`src/rtl/fpu_status_collector_if.sv`:
```
// rtl/fpu_status_collector_if.sv - op-completion bus from FPU execution units to the status collector
interface fpu_status_collector_if #(
  parameter int NUM_SRC = 16,
  parameter int FLAG_W  = 2,
  parameter int ADDR_W  = 4
);
  logic [ADDR_W-1:0]         addr;
  logic                      op_valid;
  logic [NUM_SRC*FLAG_W-1:0] src_flags;
  logic [NUM_SRC-1:0]        src_mask;

  modport master (output addr, op_valid, src_flags, src_mask);
  modport slave  (input  addr, op_valid, src_flags, src_mask);
endinterface

```
`src/rtl/fpu_status_collector.sv`:
```
// rtl/fpu_status_collector.sv - per-op FPU flag select, sticky accumulation, event counters, irq
module fpu_status_collector #(
  parameter int NUM_SRC = 16,
  parameter int FLAG_W  = 2,
  parameter int ADDR_W  = 4,
  parameter int CNT_W   = 8
) (
  input  logic                      clk,
  input  logic                      rst,
  fpu_status_collector_if.slave     op,
  input  logic                      sticky_clr,
  input  logic [FLAG_W-1:0]         irq_en,
  output logic [FLAG_W-1:0]         flag,
  output logic                      flag_valid,
  output logic [FLAG_W-1:0]         sticky,
  output logic                      irq,
  output logic [FLAG_W*CNT_W-1:0]   evt_cnt
);

  logic [FLAG_W-1:0] sel;
  logic [FLAG_W-1:0] cap;
  logic [FLAG_W-1:0] sticky_next;

  // Slot 0 is the no-op slot; out-of-range addresses never match any slot.
  always_comb begin
    sel = '0;
    for (int i = 0; i < NUM_SRC; i++) begin
      if (i != 0 && op.addr == ADDR_W'(i) && !op.src_mask[i]) begin
        sel = op.src_flags[i*FLAG_W +: FLAG_W];
      end
    end
  end

  // New flags win over a simultaneous clear.
  always_comb begin
    cap         = op.op_valid ? sel : '0;
    sticky_next = (sticky_clr ? '0 : sticky) | cap;
  end

  always_ff @(posedge clk or negedge rst) begin
    if (!rst) begin
      flag       <= '0;
      flag_valid <= 1'b0;
      sticky     <= '0;
      irq        <= 1'b0;
    end else begin
      flag_valid <= op.op_valid;
      if (op.op_valid) begin
        flag <= sel;
      end
      sticky <= sticky_next;
      irq    <= |(sticky_next & irq_en);
    end
  end

  for (genvar j = 0; j < FLAG_W; j++) begin : g_cnt
    logic [CNT_W-1:0] cnt_q;

    always_ff @(posedge clk or negedge rst) begin
      if (!rst) begin
        cnt_q <= '0;
      end else if (sticky_clr) begin
        cnt_q <= CNT_W'(cap[j]);
      end else if (cap[j] && cnt_q != {CNT_W{1'b1}}) begin
        cnt_q <= cnt_q + CNT_W'(1);
      end
    end

    assign evt_cnt[j*CNT_W +: CNT_W] = cnt_q;
  end

endmodule
```
`src/flat_wrapper.sv`:
```
// flat-port wrapper written by rule: the top's interface ports become plain ports
module fpu_status_collector_flat 
#(
  parameter int NUM_SRC = 16,
  parameter int FLAG_W  = 2,
  parameter int ADDR_W  = 4,
  parameter int CNT_W   = 8
)
  (clk, rst, sticky_clr, irq_en, flag, flag_valid, sticky, irq, evt_cnt, op_addr, op_op_valid, op_src_flags, op_src_mask);
  fpu_status_collector_if #(.NUM_SRC(NUM_SRC), .FLAG_W(FLAG_W), .ADDR_W(ADDR_W)) op_i ();
  input  logic clk;
  input  logic rst;
  input  logic sticky_clr;
  input  logic [FLAG_W-1:0] irq_en;
  output logic [FLAG_W-1:0] flag;
  output logic flag_valid;
  output logic [FLAG_W-1:0] sticky;
  output logic irq;
  output logic [FLAG_W*CNT_W-1:0] evt_cnt;
  input wire logic [$bits(op_i.addr)-1:0] op_addr;
  input wire logic [$bits(op_i.op_valid)-1:0] op_op_valid;
  input wire logic [$bits(op_i.src_flags)-1:0] op_src_flags;
  input wire logic [$bits(op_i.src_mask)-1:0] op_src_mask;
  assign op_i.addr = op_addr;
  assign op_i.op_valid = op_op_valid;
  assign op_i.src_flags = op_src_flags;
  assign op_i.src_mask = op_src_mask;
  fpu_status_collector #(.NUM_SRC(NUM_SRC), .FLAG_W(FLAG_W), .ADDR_W(ADDR_W), .CNT_W(CNT_W)) u_core (.clk(clk), .rst(rst), .op(op_i), .sticky_clr(sticky_clr), .irq_en(irq_en), .flag(flag), .flag_valid(flag_valid), .sticky(sticky), .irq(irq), .evt_cnt(evt_cnt));
endmodule
```
`config.mk`:
```
export PLATFORM = asap7
export DESIGN_NAME = fpu_status_collector_flat
export DESIGN_NICKNAME = d
export VERILOG_FILES = /design/src/rtl/fpu_status_collector_if.sv /design/src/rtl/fpu_status_collector.sv /design/src/flat_wrapper.sv
export SDC_FILE = /design/constraint.sdc
export NUM_CORES = 1
export LEC_CHECK = 0
export BUFFER_PORTS_ARGS = -buffer_cell BUFx2_ASAP7_75t_R
export CAP_MARGIN = 5
export CORE_ASPECT_RATIO = 1.75
export CORE_MARGIN = 0.5
export CORE_UTILIZATION = 46
export CORNER = BC
export DETAILED_ROUTE_END_ITERATION = 12
export GPL_TIMING_DRIVEN = 0
export HOLD_SLACK_MARGIN = 5.0
export PLACE_DENSITY = 0.76
export SETUP_SLACK_MARGIN = 30.0
export SLEW_MARGIN = 30
export SYNTH_ARGS = -nofsm -noshare
export SYNTH_HDL_FRONTEND = slang
export SYNTH_SLANG_ARGS = --single-unit
export TNS_END_PERCENT = 30
```
`constraint.sdc`:
```
# times in ps, capacitances in fF
create_clock -name clk -period 210 [get_ports clk]
set_input_delay 10.5 -clock clk [delete_from_list [all_inputs] [get_ports clk]]
set_output_delay 10.5 -clock clk [all_outputs]
set_load 2 [all_outputs]
```
`asap7_excerpts/config.mk`:
```
# Excerpt of asap7/config.mk
# The design's config.mk overrides what is set with ?=.
export DONT_USE_CELLS          = *x1p*_ASAP7* *xp*_ASAP7*
export DONT_USE_CELLS          += SDF* ICG*
export IO_PLACER_H             ?= M4
export IO_PLACER_V             ?= M5
export MIN_ROUTING_LAYER       ?= M2
export MIN_CLK_ROUTING_LAYER   ?= M4
export MAX_ROUTING_LAYER       ?= M7
```
`asap7_excerpts/tech.lef`:
```
# Excerpt of asap7/lef/asap7_tech_1x_201209.lef
LAYER M2
  TYPE ROUTING ;
  DIRECTION HORIZONTAL ;
  WIDTH 0.018 ;
  PITCH 0.045 0.036 ;
END M2
LAYER M3
  TYPE ROUTING ;
  DIRECTION VERTICAL ;
  PITCH 0.036 ;
  WIDTH 0.018 ;
END M3
LAYER M4
  TYPE ROUTING ;
  DIRECTION HORIZONTAL ;
  PITCH 0.048 ;
  WIDTH 0.024 ;
END M4
LAYER M5
  TYPE ROUTING ;
  DIRECTION VERTICAL ;
  PITCH 0.048 ;
  WIDTH 0.024 ;
END M5
LAYER M6
  TYPE ROUTING ;
  DIRECTION HORIZONTAL ;
  PITCH 0.064 ;
  WIDTH 0.032 ;
END M6
LAYER M7
  TYPE ROUTING ;
  DIRECTION VERTICAL ;
  PITCH 0.064 ;
  WIDTH 0.032 ;
  TYPE ROUTING ;
  DIRECTION VERTICAL ;
END M7
# Excerpt of asap7/lef/asap7sc7p5t_28_R_1x_220121a.lef
SITE asap7sc7p5t
  CLASS CORE ;
  SIZE 0.054 BY 0.270 ;
END asap7sc7p5t
```
`asap7_excerpts/setRC.tcl`:
```
# Excerpt of asap7/setRC.tcl
# Resistance in kohm and capacitance in fF, per um of wire. Final timing uses extracted values instead.
set_layer_rc -layer M2 -resistance 4.62311E-02 -capacitance 1.84542E-01
set_layer_rc -layer M3 -resistance 3.63251E-02 -capacitance 1.53955E-01
set_layer_rc -layer M4 -resistance 2.03083E-02 -capacitance 1.89434E-01
set_layer_rc -layer M5 -resistance 1.93005E-02 -capacitance 1.71593E-01
set_layer_rc -layer M6 -resistance 1.18619E-02 -capacitance 1.76146E-01
set_layer_rc -layer M7 -resistance 1.25311E-02 -capacitance 1.47030E-01
set_wire_rc -signal -resistance 3.23151E-02 -capacitance 1.73323E-01
set_wire_rc -clock -resistance 5.13971E-02 -capacitance 1.44549E-01
```
`asap7_excerpts/cells.lib`:
```
/* Parts of the Liberty data used for synthesis and timing (excerpt, values as in the source).
   Cells: for some kinds of gate, the type with the most total area after synthesis of run 1. It
   also covers part of the worst setup path after synthesis of run 1. Delay tables are given for
   some arcs of that path. All files have the units and conditions of the first. Other cells,
   attributes and tables are omitted. */
/* asap7/lib/NLDM/asap7sc7p5t_AO_RVT_FF_nldm_211120.lib.gz */
library (asap7sc7p5t_AO_RVT_FF_nldm_211120) {
  delay_model : table_lookup;
  capacitive_load_unit (1,ff);
  leakage_power_unit : "1pW";
  time_unit : "1ps";
  voltage_unit : "1V";
  nom_temperature : 0;
  nom_voltage : 0.77;
  operating_conditions (PVT_0P77V_0C) {
    process : 1;
    temperature : 0;
    voltage : 0.77;
  }
  cell (AO21x1_ASAP7_75t_R) {
    area : 0.08748;
    leakage_power () {
      value : 82.0151;
    }
    pin (Y) {
      direction : output;
      function : "(A1 * A2) + (B)";
      max_capacitance : 46.08;
    }
    pin (A1) {
      direction : input;
      capacitance : 0.620008;
    }
    pin (A2) {
      direction : input;
      capacitance : 0.634173;
    }
    pin (B) {
      direction : input;
      capacitance : 0.634463;
    }
  }
}
/* asap7/lib/NLDM/asap7sc7p5t_INVBUF_RVT_FF_nldm_220122.lib.gz */
library (asap7sc7p5t_INVBUF_RVT_FF_nldm_211120) {
  cell (INVx1_ASAP7_75t_R) {
    area : 0.04374;
    leakage_power () {
      value : 32.6162;
    }
    pin (Y) {
      direction : output;
      function : "!A";
      max_capacitance : 46.08;
    }
    pin (A) {
      direction : input;
      capacitance : 0.683716;
    }
  }
}
/* asap7/lib/NLDM/asap7sc7p5t_SIMPLE_RVT_FF_nldm_211120.lib.gz */
library (asap7sc7p5t_SIMPLE_RVT_FF_nldm_250407) {
  lu_table_template (delay_template_7x7) {
    variable_1 : input_net_transition;
    variable_2 : total_output_net_capacitance;
  }
  cell (AND5x1_ASAP7_75t_R) {
    area : 0.11664;
    cell_leakage_power : 56.8964;
    leakage_power () {
      value : 56.8964;
    }
    pin (Y) {
      direction : output;
      function : "(A * B * C * D * E)";
      max_capacitance : 368.64;
    }
    pin (A) {
      direction : input;
      capacitance : 0.565781;
    }
    pin (B) {
      direction : input;
      capacitance : 0.521039;
    }
    pin (C) {
      direction : input;
      capacitance : 0.519626;
    }
    pin (D) {
      direction : input;
      capacitance : 0.519304;
    }
    pin (E) {
      direction : input;
      capacitance : 0.560405;
    }
  }
  cell (NOR2x1_ASAP7_75t_R) {
    area : 0.08748;
    pin (Y) {
      direction : output;
      function : "(!A * !B)";
      max_capacitance : 46.08;
      timing () {
        related_pin : "B";
        timing_sense : negative_unate;
        timing_type : combinational;
        cell_fall (delay_template_7x7) {
          index_1 ("5, 10, 20, 40, 80, 160, 320");
          index_2 ("0.72, 1.44, 2.88, 5.76, 11.52, 23.04, 46.08");
          values ( \
            "5.76459, 7.58798, 11.061, 17.8188, 31.1867, 57.8425, 111.108", \
            "7.09374, 9.07232, 12.5792, 19.3799, 32.7821, 59.4597, 112.744", \
            "8.81029, 11.4265, 15.6103, 22.5113, 35.9617, 62.696, 115.993", \
            "11.1162, 14.5169, 20.0074, 28.5541, 42.3803, 69.1332, 122.453", \
            "14.1667, 18.6409, 25.8586, 37.1815, 54.4579, 82.1005, 135.469", \
            "18.2503, 24.149, 33.5791, 48.4299, 71.3225, 106.142, 161.47", \
            "23.5388, 31.4111, 43.8414, 63.4648, 93.5587, 139.744, 209.659" \
          );
        }
      }
    }
    pin (A) {
      direction : input;
      capacitance : 1.08944;
    }
    pin (B) {
      direction : input;
      capacitance : 1.10419;
    }
  }
  cell (OR4x1_ASAP7_75t_R) {
    area : 0.10206;
    pin (Y) {
      direction : output;
      function : "(A) + (B) + (C) + (D)";
      max_capacitance : 46.08;
      timing () {
        related_pin : "D";
        timing_sense : positive_unate;
        timing_type : combinational;
        cell_fall (delay_template_7x7) {
          index_1 ("5, 10, 20, 40, 80, 160, 320");
          index_2 ("0.72, 1.44, 2.88, 5.76, 11.52, 23.04, 46.08");
          values ( \
            "25.4774, 28.3551, 33.0621, 40.9857, 55.1036, 82.0395, 135.341", \
            "26.2724, 29.148, 33.85, 41.7729, 55.8902, 82.8226, 136.125", \
            "27.7786, 30.6621, 35.3639, 43.2724, 57.4055, 84.3501, 137.654", \
            "30.1552, 33.0999, 37.8695, 45.8455, 59.9948, 86.9274, 140.229", \
            "33.5614, 36.5843, 41.473, 49.6212, 63.9987, 91.0379, 144.367", \
            "39.403, 42.5948, 47.7187, 56.1561, 70.6351, 97.8213, 151.307", \
            "50.4451, 53.9127, 59.4377, 68.282, 83.3181, 110.779, 164.325" \
          );
        }
      }
    }
    pin (A) {
      direction : input;
      capacitance : 0.65693;
    }
    pin (B) {
      direction : input;
      capacitance : 0.613645;
    }
    pin (C) {
      direction : input;
      capacitance : 0.612334;
    }
    pin (D) {
      direction : input;
      capacitance : 0.630443;
    }
  }
}
/* asap7/lib/NLDM/asap7sc7p5t_SEQ_RVT_FF_nldm_220123.lib */
library (asap7sc7p5t_SEQ_RVT_FF_nldm_220123) {
  cell (DFFASRHQNx1_ASAP7_75t_R) {
    area : 0.37908;
    leakage_power () {
      value : 190.671;
    }
    pin (QN) {
      direction : output;
      function : "IQN";
      max_capacitance : 46.08;
    }
    pin (CLK) {
      direction : input;
      capacitance : 0.503152;
    }
    pin (D) {
      direction : input;
      capacitance : 0.623429;
    }
    pin (RESETN) {
      direction : input;
      capacitance : 0.802909;
    }
    pin (SETN) {
      direction : input;
      capacitance : 1.16446;
    }
    ff (IQN,IQNN) {
      clear : "!SETN";
      clocked_on : "CLK";
      next_state : "!D";
      preset : "!RESETN";
    }
  }
}
```
Word-level counts from Yosys, hierarchy flattened
Index checks and enable logic that the tools add are counted.
Widths: inputs -> output; s select.
{ "totals": {"reg_bits": 22, "wordCells": 83, "input_bits": 58, "output_inout_bits": 22} }
{ "op_classes": {"bitwise_logic": 2, "mux": 21, "reduce_logical": 35, "n_addsub": 2, "n_eq_ne": 17} }
{ "op_table": {"columns": ["op", "count"], "rows": [
  ["$mux 2", 17],
  ["$eq 4x4->1 const B", 8],
  ["$mux 8", 4],
  ["$logic_and 1x1->1", 17],
  ["$add 8x1->8 const B", 2],
  ["$eq 4x3->1 const B", 4],
  ["$ne 8x8->1 const B", 2],
  ["$logic_not 1->1", 15],
  ["$eq 4x2->1 const B", 2],
  ["$eq 4x1->1 const B", 1],
  ["$reduce_bool 2->1", 2],
  ["$and 2x2->2", 1],
  ["$or 2x2->2", 1],
  ["$reduce_or 2->1", 1]
]} }

Depth between registers and ports, before layout
Gate-level depths: netlist of run 1.
{ "logic_depth": {"depth_word": 21, "mapped_depth": 10} }

Worst setup path after synthesis of run 1
Ideal clock, no wire load.
{ "synth_timing": {"kind": "register to register", "start": "reg u_core.g_cnt[1].cnt_q[0]", "end": "reg u_core.g_cnt[1].cnt_q[1]", "synth_period_minus_slack_ps": 211.8, "setup_slack_ps": -1.8, "path_stages_with_launch": 7, "t_arrival_ps": 196.9, "setup_ps": 14.9, "path_cell_list": "DFFASRHQNx1 > OR4x1 > OR4x1 > NOR2x1 > NOR2x1 > NAND3x1 > AND3x1"} }
{ "synth_via": {"elab_chain_cells": 3, "word_cells_on_any_way": 6, "classes_between": "add/sub: 1; eq/ne: 1; mux: 2; reduce/logical: 2"} }
{ "synth_rtl": {"columns": ["element", "line_no", "text"], "rows": [
  ["from (decl)", "fpu_status_collector.sv:57", "logic [CNT_W-1:0] cnt_q;"],
  ["from (signal assigned)", "fpu_status_collector.sv:63", "cnt_q <= CNT_W'(cap[j]);"],
  ["from (signal assigned)", "fpu_status_collector.sv:65", "cnt_q <= cnt_q + CNT_W'(1);"],
  ["$add 8x1->8 / $ne 8x8->1 (equally long branches)", "fpu_status_collector.sv:65, fpu_status_collector.sv:64", null],
  ["$mux 8 / $logic_and 1x1->1 (equally long branches)", "fpu_status_collector.sv:64", "end else if (cap[j] && cnt_q != {CNT_W{1'b1}}) begin"],
  ["$mux 8 / $reduce_bool 2->1 (equally long branches)", null, null]
]} }
Parallel ways exist; a longest one is shown, timed or not. The select of a mux whose other input is x is not followed.
A chain may end at the register's enable or synchronous reset.

Worst setup path in the final report of run 1
{ "layout_timing": {"start": "in op_addr[1]", "end": "reg u_core.g_cnt[1].cnt_q[4]"} }
{ "layout_via": {"elab_chain_cells": 20, "word_cells_on_any_way": 48, "classes_between": "eq/ne: 15; mux: 16; reduce/logical: 17"} }
{ "layout_rtl": {"columns": ["element", "line_no", "text"], "rows": [
  ["from (decl)", "flat_wrapper.sv:20", "input wire logic [$bits(op_i.addr)-1:0] op_addr;"],
  ["$eq 4x1->1", "fpu_status_collector.sv:28", "if (i != 0 && op.addr == ADDR_W'(i) && !op.src_mask[i]) begin"],
  ["$logic_and 1x1->1", "fpu_status_collector.sv:28", null],
  ["$mux 2 (14 in a row)", "fpu_status_collector.sv:28", null],
  ["$mux 2 (*)", "fpu_status_collector.sv:28", null],
  ["$mux 2 (*)", "fpu_status_collector.sv:36", "cap = op.op_valid ? sel : '0;"],
  ["$logic_and 1x1->1 (*)", "fpu_status_collector.sv:64", null],
  ["$reduce_bool 2->1 (no line) (*)", null, null]
]} }
Mark *: on every way between the ends. The rest lies on a longest branch, timed or not.

Cells and area after synthesis of run 1, for the excerpt's cell types
{ "synth_cell_usage": {"columns": ["cell", "count", "total_area_um2"], "rows": [
  ["DFFASRHQNx1", 22, 8.340],
  ["INVx1", 53, 2.318],
  ["AO21x1", 20, 1.750],
  ["AND5x1", 10, 1.166],
  ["OR4x1", 11, 1.123],
  ["NOR2x1", 10, 0.875],
  ["other types (30)", 103, 11.737],
  ["total", 229, 27.308]
]} }

Cell delays on the worst setup path before layout of run 1
Ideal clock, no wire load.
{ "synth_path_start": {"kind": "register to register", "launch_clk_at_ps": 0.0} }
{ "synth_path_arcs": {"columns": ["cell", "arc", "edges", "in_slew_ps", "load_fF", "cell_delay_ps", "t_out_ps"], "rows": [
  ["DFFASRHQNx1", "CLK to QN", "rise to fall", 0.0, 4.75, 51.5, 51.5],
  ["OR4x1", "B to Y", "fall to fall", 35.7, 3.52, 39.3, 90.8],
  ["OR4x1", "D to Y", "fall to fall", 24.2, 2.86, 35.8, 126.7],
  ["NOR2x1", "B to Y", "fall to rise", 20.9, 3.46, 18.1, 144.8],
  ["NOR2x1", "B to Y", "rise to fall", 25.6, 1.92, 13.8, 158.6],
  ["NAND3x1", "C to Y", "fall to rise", 20.4, 1.70, 18.8, 177.4],
  ["AND3x1", "B to Y", "rise to rise", 22.1, 0.62, 19.5, 196.9]
]} }
{ "synth_path_end": {"t_arrival_ps": 196.9, "t_required_ps": 195.1, "setup_slack_ps": -1.8} }

==> results of run 1 <==
-- worst max path at each step --
stage | to | depth (start not counted)
final | u_core.g_cnt[1].cnt_q[4]$_DFFE_PN0P_ | 10
after global routing | u_core.g_cnt[1].cnt_q[4]$_DFFE_PN0P_ | 7
after CTS | u_core.g_cnt[0].cnt_q[4]$_DFFE_PN0P_ | 7
after detailed placement | u_core.g_cnt[0].cnt_q[3]$_DFFE_PN0P_ | 10
after global placement | u_core.g_cnt[0].cnt_q[3]$_DFFE_PN0P_ | 10
after floorplan | u_core.g_cnt[1].cnt_q[4]$_DFFE_PN0P_ | 7
-- layout make-up --
| type | count | area, sq um | area share |
|---|---|---|---|
| Clock buffer | 3 | 0.219 | 0.00567 |
| Tie cell | 22 | 0.962 | 0.0249 |
| Timing Repair Buffer | 99 | 7.44 | 0.193 |
| Sequential cell | 22 | 8.34 | 0.216 |
| Tap cell | 74 | 2.16 | 0.0559 |
| Buffer | 10 | 1.22 | 0.0317 |
| Multi-Input combinational cell | 142 | 15.8 | 0.409 |
| Inverter | 54 | 2.46 | 0.0639 |
-- worst max-delay path: stages --
cell and delay, ps:
BUFx2 13, BUFx4f 18, OR2x2 23, OR5x1 36, NAND3x1 16, AO31x2 19, OA31x2 25, BUFx6f 19
AO21x1 15, AND3x1 19
-- synthesized netlist by cell type, drive strengths merged --
master     count
DFFASRHQN     22
OR4           12
NOR2          10
OR5            8
AO22           2
AO31           2
OA22           1
AND5          10
AO21          20
OAI22          1
AND4          10
OR2            1
OR3            7
AOI22          1
NAND2          7
AND2           6
NOR3           2
AOI21          3
AND3          10
OAI21          6
OA31           2
AO221          2
BUF           10
NAND3          2
AOI211         3
INV           54
OA21           9
TIEHI          1
OA211          5
-- per-layer routing --
metal,part of all wire,global-route usage
M2,0.30,0.187
M3,0.60,0.267
M4,0.062,0.0134
M5,0.033,0.0344
M6,0,0
M7,0,0
-- report_power, final --
part           total, mW  internal [mW]  switching (mW)
Clock             0.0649         0.0196          0.0452
Sequential         0.109          0.106         0.00337
Combinational      0.132         0.0638          0.0683
-- state kept, by name (all words and copies together), names as in the netlist --
register,flops
u_core.g_cnt.cnt_q,16
u_core.sticky,2
u_core.flag,2
u_core.flag_valid,1
u_core.irq,1
-- what timing repair did --
item                       in CTS  in global routing
hold endpoints to repair       31                  0
setup buffers                   7                  8
setup endpoints to repair      16                 16
hold buffers                   10                  0
gates resized for setup         2                  6
pin swaps                      12                 13
gates cloned                    0                  0
-- per-stage QoR --
stage               area (sq um)  hold WS, ps  setup TNS (ps)  cells  power [mW]
finish                      38.6         7.78               0    426       0.306
CTS                         37.6         6.14               0    418       0.305
floorplan                   28.3        -6.40               0    250       0.190
global route                38.6         5.57               0    426       0.317
global placement            35.9         16.7            -206    398       0.234
detailed placement          35.9         16.8            -220    398       0.235
-- cell families after synthesis --
kind of cell | count (synthesis) | synth area share
and+or+nand+nor | 85 | 0.319
buffers and inverters | 64 | 0.128
AOI/OAI and AO/OA | 57 | 0.246
DFF | 22 | 0.305
other | 1 | 0.00160
==> run summary, run 1 <==
Initial Utilization = 0.473
PortBufs = 74
Routed wl M3 = 387 um
GRT Overall Usage = 0.106
Req. time, crit path = 232 ps
Die area = 76.4 sq um
Max VDD drop = 4.85 mV
CP Capture Type = flop
Total gr overflow = 0
Die height = 11.2 um
FILL cells = 351
Final hold vios = 0
Ratio of cells with drive above 1 in the final layout = 0.423
Min-delay src = sticky_clr
DPL Wire Length = 516 um
Final Setup Violations = 0
Hold Path Class = in -> reg
H-tree levels = 1
Routed Antenna Nets = 0
CTS tree = built
Hold Crit Depth = 4
Pwr/cell area = 7940 nW/um^2
I/O Pins = 80
Clock slew at reported path FFs = 25 ps
Worst R2R Start = u_core.g_cnt[1].cnt_q[1]$_DFFE_PN0P_
Setup WS post-layout = 16.3 ps
DRC Markers = 0
Yosys reg bits = 22
Pre-Repair DR Iteration Count = 2
Min Tclk post-route = 194 ps
DR WL M4 = 40 um
R2r setup slk = 18 ps
Yosys top cell by area = DFFASRHQNx1
Commonest non-fill, non-tap cell in the layout = BUFx2
CORE AREA = 57.7 sq um
Pin count of the biggest net entering global routing = 23
Layout area overhead = 41.3%
Worst Reg-to-Reg Cells = 7
Final period util = 0.922
Worst r2r dst = u_core.g_cnt[1].cnt_q[4]$_DFFE_PN0P_
Via density = 6.12
Place WS = -21.4 ps
Cells after synthesis = 229
DR iter-0 viols = 44
Critical path origin = op_addr[1]
Leak pwr = 21.9 nW
Vias in the first global route = 2597
DRT M2 WL = 193 um
Fmax = 5160 MHz
Maximum clock path buffer count = 2
Status = complete, no violations
Worst Tran Pin Value = 73.9 ps
Post-synth top area share = 0.305
Post-synth cell types = 36
Synth top area cells = DFFASRHQNx1, INVx1, AO21x1
Post-DR wirelength/cell = 1.51 um
YS warnings = 1
First-pass GRT wire length = 1030 um
Hold endpoint = u_core.g_cnt[1].cnt_q[2]$_DFFE_PN0P_
Post-synthesis sequential area ratio = 0.305
Commonest cells after routing, fill and taps aside = BUFx2, INVx1, DFFASRHQNx1, TIEHIx1, AO21x1
# rows = 37
CTS Buf Count = 3
Layout Utilization = 0.668
Max cap viols = 0
Crit path kind = in -> reg
# clock sinks = 22
RSZ-0062 raised after global routing = true
Slew headroom = 0.769
Nets = 412
Worst-path maximum fanout = 10
Syn avg cell area = 0.119 sq um
Critical Path Start Type = primary input
Routability cong. = 0.518
Slew Limit Fails = 0
Post-Syn Area = 27.3 sq um
Vias = 2609
Antenna cells = 0
Final WL = 642 um
Layout Skew = 2.71 ps
Die width = 6.82 um
Worst endpoint data arrival time = 216 ps
Clk Latency, worst-skew pair = 35 ps
Root Driver = BUFx2
Power figures use the tool's default switching activity.
==> run 2: changes to the inputs <==
--- a/config.mk
+++ b/config.mk
@@ -9,12 +9,13 @@
 export CAP_MARGIN = 5
 export CORE_ASPECT_RATIO = 1.75
 export CORE_MARGIN = 0.5
-export CORE_UTILIZATION = 46
+export CORE_UTILIZATION = 51
 export CORNER = BC
 export DETAILED_ROUTE_END_ITERATION = 12
 export GPL_TIMING_DRIVEN = 0
 export HOLD_SLACK_MARGIN = 5.0
-export PLACE_DENSITY = 0.76
+export MAX_ROUTING_LAYER = M5
+export PLACE_DENSITY = 0.8
 export SETUP_SLACK_MARGIN = 30.0
 export SLEW_MARGIN = 30
 export SYNTH_ARGS = -nofsm -noshare
==> constraint.sdc (replaced) <==
# times in ps, capacitances in fF
create_clock -name clk -period 220 [get_ports clk]
set_input_delay 11 -clock clk [delete_from_list [all_inputs] [get_ports clk]]
set_output_delay 11 -clock clk [all_outputs]
set_load 2 [all_outputs]
==> run 2 against run 1 <==
Register-to-register slack improved by 6 ps. Global-route usage grew 4.1 points. Sequential share of layout area shrank 0.090 points. Setup slack better by 7.8 ps. Combinational power down 3%. Die area is 8.7% lower. Final cell count fell by 0.47%. Final area grew 0.42%. Clock skew shrank 0.90 ps. Non-clock buffer count grew 2. Critical path depth shrank 3. Critical endpoint unchanged. Largest cell class unchanged.
==> run summary, run 2 (synthesis results as in run 1) <==
Status = complete, no violations
Pin count of the biggest net entering global routing = 23 (unchanged)
Worst endpoint data arrival time = 220 ps (+4 ps)
Die width = 6.53 um (-4.3%)
Setup tns final = 0 ps (unchanged)
RSZ-0062 raised after global routing = true
CORE AREA = 51.5 sq um (-11%)
Placed inst area = 35.8 sq um (-0.33%)
# clock sinks = 22 (unchanged)
Sw frac = 0.382 (about the same)
Largest Register = u_core.g_cnt.cnt_q
Area of the multi-input gates = 15.8 sq um (unchanged)
Worst Tran Pin Value = 75.0 ps (+1.03 ps)
Max FFs per register = 16 (unchanged)
Worst path slowest cell = DFFASRHQNx1
Pwr/cell area = 7610 nW/um^2 (-4.2%)
DRC Markers = 0 (unchanged)
Setup WS post-layout = 24.1 ps (+7.79 ps)
Layout Skew = 1.81 ps (-0.903 ps)
DPL Wire Length = 511 um (-0.87%)
Vias in the first global route = 2542 (-2.1%)
Layout area overhead = 41.9%
Crit path kind = reg -> reg
Slew headroom = 0.766 (-0.00323)
H-tree levels = 1 (unchanged)
Fmax = 5110 MHz
Max VDD drop = 5.22 mV (+7.6%)
Die height = 10.7 um (-4.6%)
CTS tree = built
Reg area = 8.34 sq um (unchanged)
Leak pwr = 22.3 nW (+1.7%)
Top Registers = u_core.g_cnt.cnt_q x16, u_core.flag x2, u_core.sticky x2
CP Capture Type = flop
Total gr overflow = 0 (unchanged)
Routed Antenna Nets = 0 (unchanged)
Final period util = 0.890
Sequential power share = 0.354 (-0.003)
Clk Latency, worst-skew pair = 34 ps (about the same)
Routability cong. = 0.573 (+11%)
Comb power frac = 0.434 (+0.003)
WP buf/inv = 1 (-2)
Final Setup Violations = 0 (unchanged)
Worst-path maximum fanout = 4 (-6)
Final instance area = 38.7 sq um (+0.42%)
Vias = 2630 (+0.80%)
Nets = 414 (+0.49%)
Via density = 6.20 (+1.3%)
First-pass GRT wire length = 1020 um (-0.88%)
Max incr delay on CP = 50 ps (+14 ps)
CP top delay family = simple AND/OR/NAND/NOR gates
Switching power = 112 uW (-3.8%)
Die area = 69.7 sq um (-8.7%)
Commonest cells after routing, fill and taps aside = BUFx2, INVx1, DFFASRHQNx1, TIEHIx1, AO21x1
Clock share of power = 0.212 (about the same)
Initial Utilization = 0.530 (+0.0567)
Critical Path Start Type = flop
Root Driver = BUFx2
Final WL = 642 um (unchanged)
Commonest non-fill, non-tap cell in the layout = BUFx2
Clock slew at reported path FFs = 26 ps (about the same)
Antenna cells = 0 (unchanged)
Ratio of cells with drive above 1 in the final layout = 0.427 (+0.00326)
Final hold vios = 0 (unchanged)
Internal power = 182 uW (-3.8%)
I/O Pins = 80 (unchanged)
Crit-path cells = OR4x1 -> OR4x1 -> NOR2x1 -> OR3x1 -> INVx1 -> NAND2x1 -> AND3x1
DRT M2 WL = 186 um (-3.6%)
GRT Overall Usage = 0.147 (+0.0410)
DR WL M4 = 45 um (+13%)
CTS Buf Count = 3 (unchanged)
Layout Utilization = 0.752 (+0.0833)
Crit path top cell by count = OR4x1
Max cap viols = 0 (unchanged)
Pre-Repair DR Iteration Count = 2 (unchanged)
Post-DR wirelength/cell = 1.51 um (+0.47%)
Maximum clock path buffer count = 2 (unchanged)
Hold Path Class = in -> reg
DR iter-0 viols = 66 (+50%)
PortBufs = 74 (unchanged)
Routed wl M3 = 387 um (unchanged)
FILL cells = 296 (-16%)
# rows = 35 (-5.4%)
Place WS = -12.2 ps (+9.15 ps)
Slew Limit Fails = 0 (unchanged)
Min Tclk post-route = 196 ps
Req. time, crit path = 244 ps (+12 ps)
run 2: per-stage QoR:
stage | cells | power [mW] | hold WS, ps
global placement | 394 | 0.223 | 17.5
detailed placement | 394 | 0.224 | 17.6
floorplan | 250 | 0.181 | -5.90
CTS | 418 | 0.292 | 5.06
global route | 424 | 0.305 | 11.2
finish | 424 | 0.295 | 11.6
run 2: area by class of cell:
type / instances / share of cell area
buffer: 10 / 0.0316
clock buffer: 3 / 0.00565
inverter: 54 / 0.0636
multi-input combinational: 142 / 0.407
sequential: 22 / 0.215
tap: 70 / 0.0527
tie: 22 / 0.0248
timing repair buffer: 101 / 0.199
run 2: worst reg2reg max path, stage delays in order (launching register included):
cell and delay (ps):
DFFASRHQNx1 50, OR4x1 32, OR4x1 29, NOR2x1 17, OR3x1 16, INVx1 9, NAND2x1 14, AND3x1 20
run 2: timing repair:
action / in CTS / in global routing
hold buffers: 10 / 1
hold endpoints to repair: 31 / 2
setup buffers: 11 / 5
pin swaps: 10 / 12
gates resized for setup: 2 / 6
endpoints found under the setup margin: 12 / 11
run 2: power groups by stage:
| stage | clock network (mW) | registers [mW] | logic, mW |
|---|---|---|---|
| after floorplan | 0 | 0.109 | 0.0730 |
| after global placement | 0 | 0.109 | 0.114 |
| after detailed placement | 0 | 0.109 | 0.115 |
| after CTS | 0.0625 | 0.105 | 0.125 |
| after global routing | 0.0666 | 0.105 | 0.133 |
| final | 0.0623 | 0.104 | 0.128 |
run 2: routing by layer:
metal / track usage / share of wire / up-vias
M1: - / - / 1047
M2: 0.195 / 0.29 / 1372
M3: 0.292 / 0.60 / 183
M4: 0.0122 / 0.070 / 28
M5: 0.0358 / 0.036 / 0
M6: - / 0 / 0
M7: - / 0 / -
run 2: worst paths after layout:
check	startpoint	endpoint	slack, ps	cells after the start
max reg2reg	u_core.g_cnt[1].cnt_q[1]$_DFFE_PN0P_	u_core.g_cnt[1].cnt_q[4]$_DFFE_PN0P_	24	7
min in group asynchronous	rst	u_core.g_cnt[0].cnt_q[5]$_DFFE_PN0P_	16	4
max	u_core.g_cnt[1].cnt_q[1]$_DFFE_PN0P_	u_core.g_cnt[1].cnt_q[4]$_DFFE_PN0P_	24	7
min	irq_en[0]	u_core.irq$_DFF_PN0_	12	4
min reg2reg	u_core.flag[0]$_DFFE_PN0P_	u_core.flag[0]$_DFFE_PN0P_	47	2
max in group asynchronous	rst	u_core.flag_valid$_DFF_PN0_	184	4
==> run 3: changes to the inputs <==
--- a/config.mk
+++ b/config.mk
@@ -9,13 +9,13 @@
 export CAP_MARGIN = 5
 export CORE_ASPECT_RATIO = 1.75
 export CORE_MARGIN = 0.5
-export CORE_UTILIZATION = 51
+export CORE_UTILIZATION = 40
 export CORNER = BC
 export DETAILED_ROUTE_END_ITERATION = 12
 export GPL_TIMING_DRIVEN = 0
 export HOLD_SLACK_MARGIN = 5.0
 export MAX_ROUTING_LAYER = M5
-export PLACE_DENSITY = 0.8
+export PLACE_DENSITY = 0.65
 export SETUP_SLACK_MARGIN = 30.0
 export SLEW_MARGIN = 30
 export SYNTH_ARGS = -nofsm -noshare
==> run 3 against run 2 <==
Sequential share of layout area is 0.51 points higher. Die area is 24% higher. Global-route usage is 2.0 points lower. Via count is 6.6% lower. Non-clock buffer count is 9 lower. Core utilization is 18 points lower. Register-to-register slack better by 4 ps. Setup slack better by 4.4 ps. Flip-flop and latch count stayed put. Worst hold slack worse by 1.0 ps. Final area is 2.3% lower. Critical path type unchanged. Critical endpoint is now u_core.g_cnt[0].cnt_q[4]$_DFFE_PN0P_.
==> run summary, run 3 (synthesis results as in run 1) <==
Max FFs per register = 16 (unchanged)
Fmax = 5220 MHz (+2.3%)
Total gr overflow = 0 (unchanged)
Worst-path maximum fanout = 3 (-1)
Slew Limit Fails = 0 (unchanged)
Switching power = 112 uW (-0.45%)
First-pass GRT wire length = 1050 um (+2.7%)
Crit path kind = reg -> reg
Internal power = 195 uW (+6.9%)
Min Tclk post-route = 191 ps (-4.42 ps)
Status = complete, no violations
GR peak layer = M3
Final WL = 646 um (+0.62%)
Leak pwr = 20.7 nW (-7.2%)
Critical path origin = u_core.g_cnt[0].cnt_q[3]$_DFFE_PN0P_
Layout area overhead = 38.6%
Clk Latency, worst-skew pair = 39 ps (+5 ps)
Worst endpoint data arrival time = 228 ps (+8 ps)
H-tree levels = 1 (unchanged)
Die width = 7.25 um (+11%)
Routability cong. = 0.553 (-3.5%)
Antenna cells = 0 (unchanged)
M4 usage = 0.0140 (+0.00179)
Sequential power share = 0.340 (-0.014)
Max VDD drop = 2.37 mV (-55%)
Ratio of cells with drive above 1 in the final layout = 0.397 (-0.0295)
CTS tree = built
RSZ-0062 raised after global routing = true
Commonest non-fill, non-tap cell in the layout = BUFx2
Vias in the first global route = 2505 (-1.5%)
Commonest cells after routing, fill and taps aside = BUFx2, INVx1, DFFASRHQNx1, TIEHIx1, AO21x1
Die area = 86.4 sq um (+24%)
# rows = 40 (+14%)
I/O Pins = 80 (unchanged)
DRC Markers = 0 (unchanged)
Via density = 5.78 (-6.8%)
Clock slew at reported path FFs = 17 ps (-9 ps)
DPL Wire Length = 540 um (+5.7%)
Pin count of the biggest net entering global routing = 23 (unchanged)
Top Registers = u_core.g_cnt.cnt_q x16, u_core.flag x2, u_core.sticky x2
Worst R2R Start = u_core.g_cnt[0].cnt_q[3]$_DFFE_PN0P_
Hold Path Class = in -> reg
PortBufs = 74 (unchanged)
Nets = 405 (-2.2%)
M3 GRT Util = 0.245 (-0.0474)
Routed Antenna Nets = 0 (unchanged)
Slew headroom = 0.771 (+0.00565)
FILL cells = 416 (+41%)
Pwr/cell area = 8110 nW/um^2 (+6.5%)
Non-Filler Instances = 425 (+0.24%)
Final period util = 0.870 (-0.0201)
CP Capture Type = flop
Final hold vios = 0 (unchanged)
Critical Path Start Type = flop
Min-delay src = irq_en[1]
DP Cell Count = 404 (+2.5%)
Placed inst area = 36.1 sq um (+0.81%)
Comb power frac = 0.408 (-0.026)
CORE AREA = 66.5 sq um (+29%)
Pre-Repair DR Iteration Count = 3 (+1)
Initial Utilization = 0.411 (-0.119)
Final Setup Violations = 0 (unchanged)
Largest Register = u_core.g_cnt.cnt_q
# clock sinks = 22 (unchanged)
Root Driver = BUFx4
Max cap viols = 0 (unchanged)
Sw frac = 0.365 (-0.0166)
DR iter-0 viols = 49 (-26%)
Clock share of power = 0.252 (+0.040)
Final Power = 307 uW (+4.1%)
Layout Skew = 1.20 ps (-0.607 ps)
Die height = 11.9 um (+12%)
Maximum clock path buffer count = 2 (unchanged)
CTS Buf Count = 3 (unchanged)
Worst Tran Pin Value = 73.2 ps (-1.81 ps)
Final instance area = 37.8 sq um (-2.3%)
GRT Overall Usage = 0.127 (-0.0201)
Vias = 2456 (-6.6%)
Req. time, crit path = 256 ps (+12 ps)
Post-DR wirelength/cell = 1.52 um (+0.39%)
GRT M2 Usage = 0.174 (-0.0206)
==> run 3: final timing paths <==
kind                                                        end  slack [ps]  cells after the start
min                                        u_core.irq$_DFF_PN0_          11                      4
max reg2reg                u_core.g_cnt[0].cnt_q[4]$_DFFE_PN0P_          29                      7
max                        u_core.g_cnt[0].cnt_q[4]$_DFFE_PN0P_          29                      7
min reg2reg                          u_core.flag[0]$_DFFE_PN0P_          48                      2
max in group asynchronous  u_core.g_cnt[1].cnt_q[5]$_DFFE_PN0P_         189                      4
min in group asynchronous  u_core.g_cnt[1].cnt_q[0]$_DFFE_PN0P_          13                      4
==> run 3: stage by stage <==
| step | hold WS [ps] | util | setup slack [ps] | setup TNS [ps] |
|---|---|---|---|---|
| after floorplan | -5.90 | - | 12.0 | 0 |
| after global placement | 17.3 | 0.543 | -10.7 | -71.8 |
| after detailed placement | 17.4 | 0.543 | -11.2 | -76.2 |
| after CTS | 9.50 | 0.568 | 27.9 | 0 |
| after global routing | 10.4 | 0.569 | 22.3 | 0 |
| final | 10.6 | 0.569 | 28.6 | 0 |
==> run 3: timing repair <==
action,CTS,global route
setup endpoints to repair,11,10
pin swaps,6,3
hold buffers,11,0
cloned,0,0
setup buffers,6,1
hold endpoints to repair,31,0
gates resized for setup,1,0
==> run 3: critical path, cell delays in order (launching register included) <==
cell         delay [ps]
DFFASRHQNx1          45
OR5x1                41
NOR3x1               14
AND2x4               18
INVx1                 9
AND5x1               19
AO21x1               16
OA211x2              25
==> run 3: cell type report <==
| class | instances | area, sq um | area share |
|---|---|---|---|
| plain buffers | 10 | 1.20 | 0.0316 |
| clock buffers | 3 | 0.306 | 0.00809 |
| inverters | 54 | 2.42 | 0.0639 |
| multi-input cells | 142 | 15.5 | 0.409 |
| flip-flops and latches | 22 | 8.34 | 0.220 |
| well taps | 80 | 2.33 | 0.0616 |
| tie cells | 22 | 0.962 | 0.0254 |
| repair buffers | 92 | 6.81 | 0.180 |
==> run 3: metal layers <==
metal  wire, um  part of all wire  vias up
M7            0                 0        -
M3          380              0.59      134
M6            0                 0        0
M2          210              0.33     1269
M1            -                 -     1029
M5           19             0.029        0
M4           36             0.056       24
==> run 3: power by group through the flow <==
| stage | Combinational (mW) | Clock (mW) | Sequential (mW) |
|---|---|---|---|
| 2_1_floorplan | 0.0730 | 0 | 0.109 |
| 3_3_place_gp | 0.115 | 0 | 0.109 |
| 3_5_place_dp | 0.115 | 0 | 0.109 |
| 4_1_cts | 0.125 | 0.0785 | 0.104 |
| 5_1_grt | 0.131 | 0.0831 | 0.105 |
| 6_report | 0.125 | 0.0773 | 0.104 |
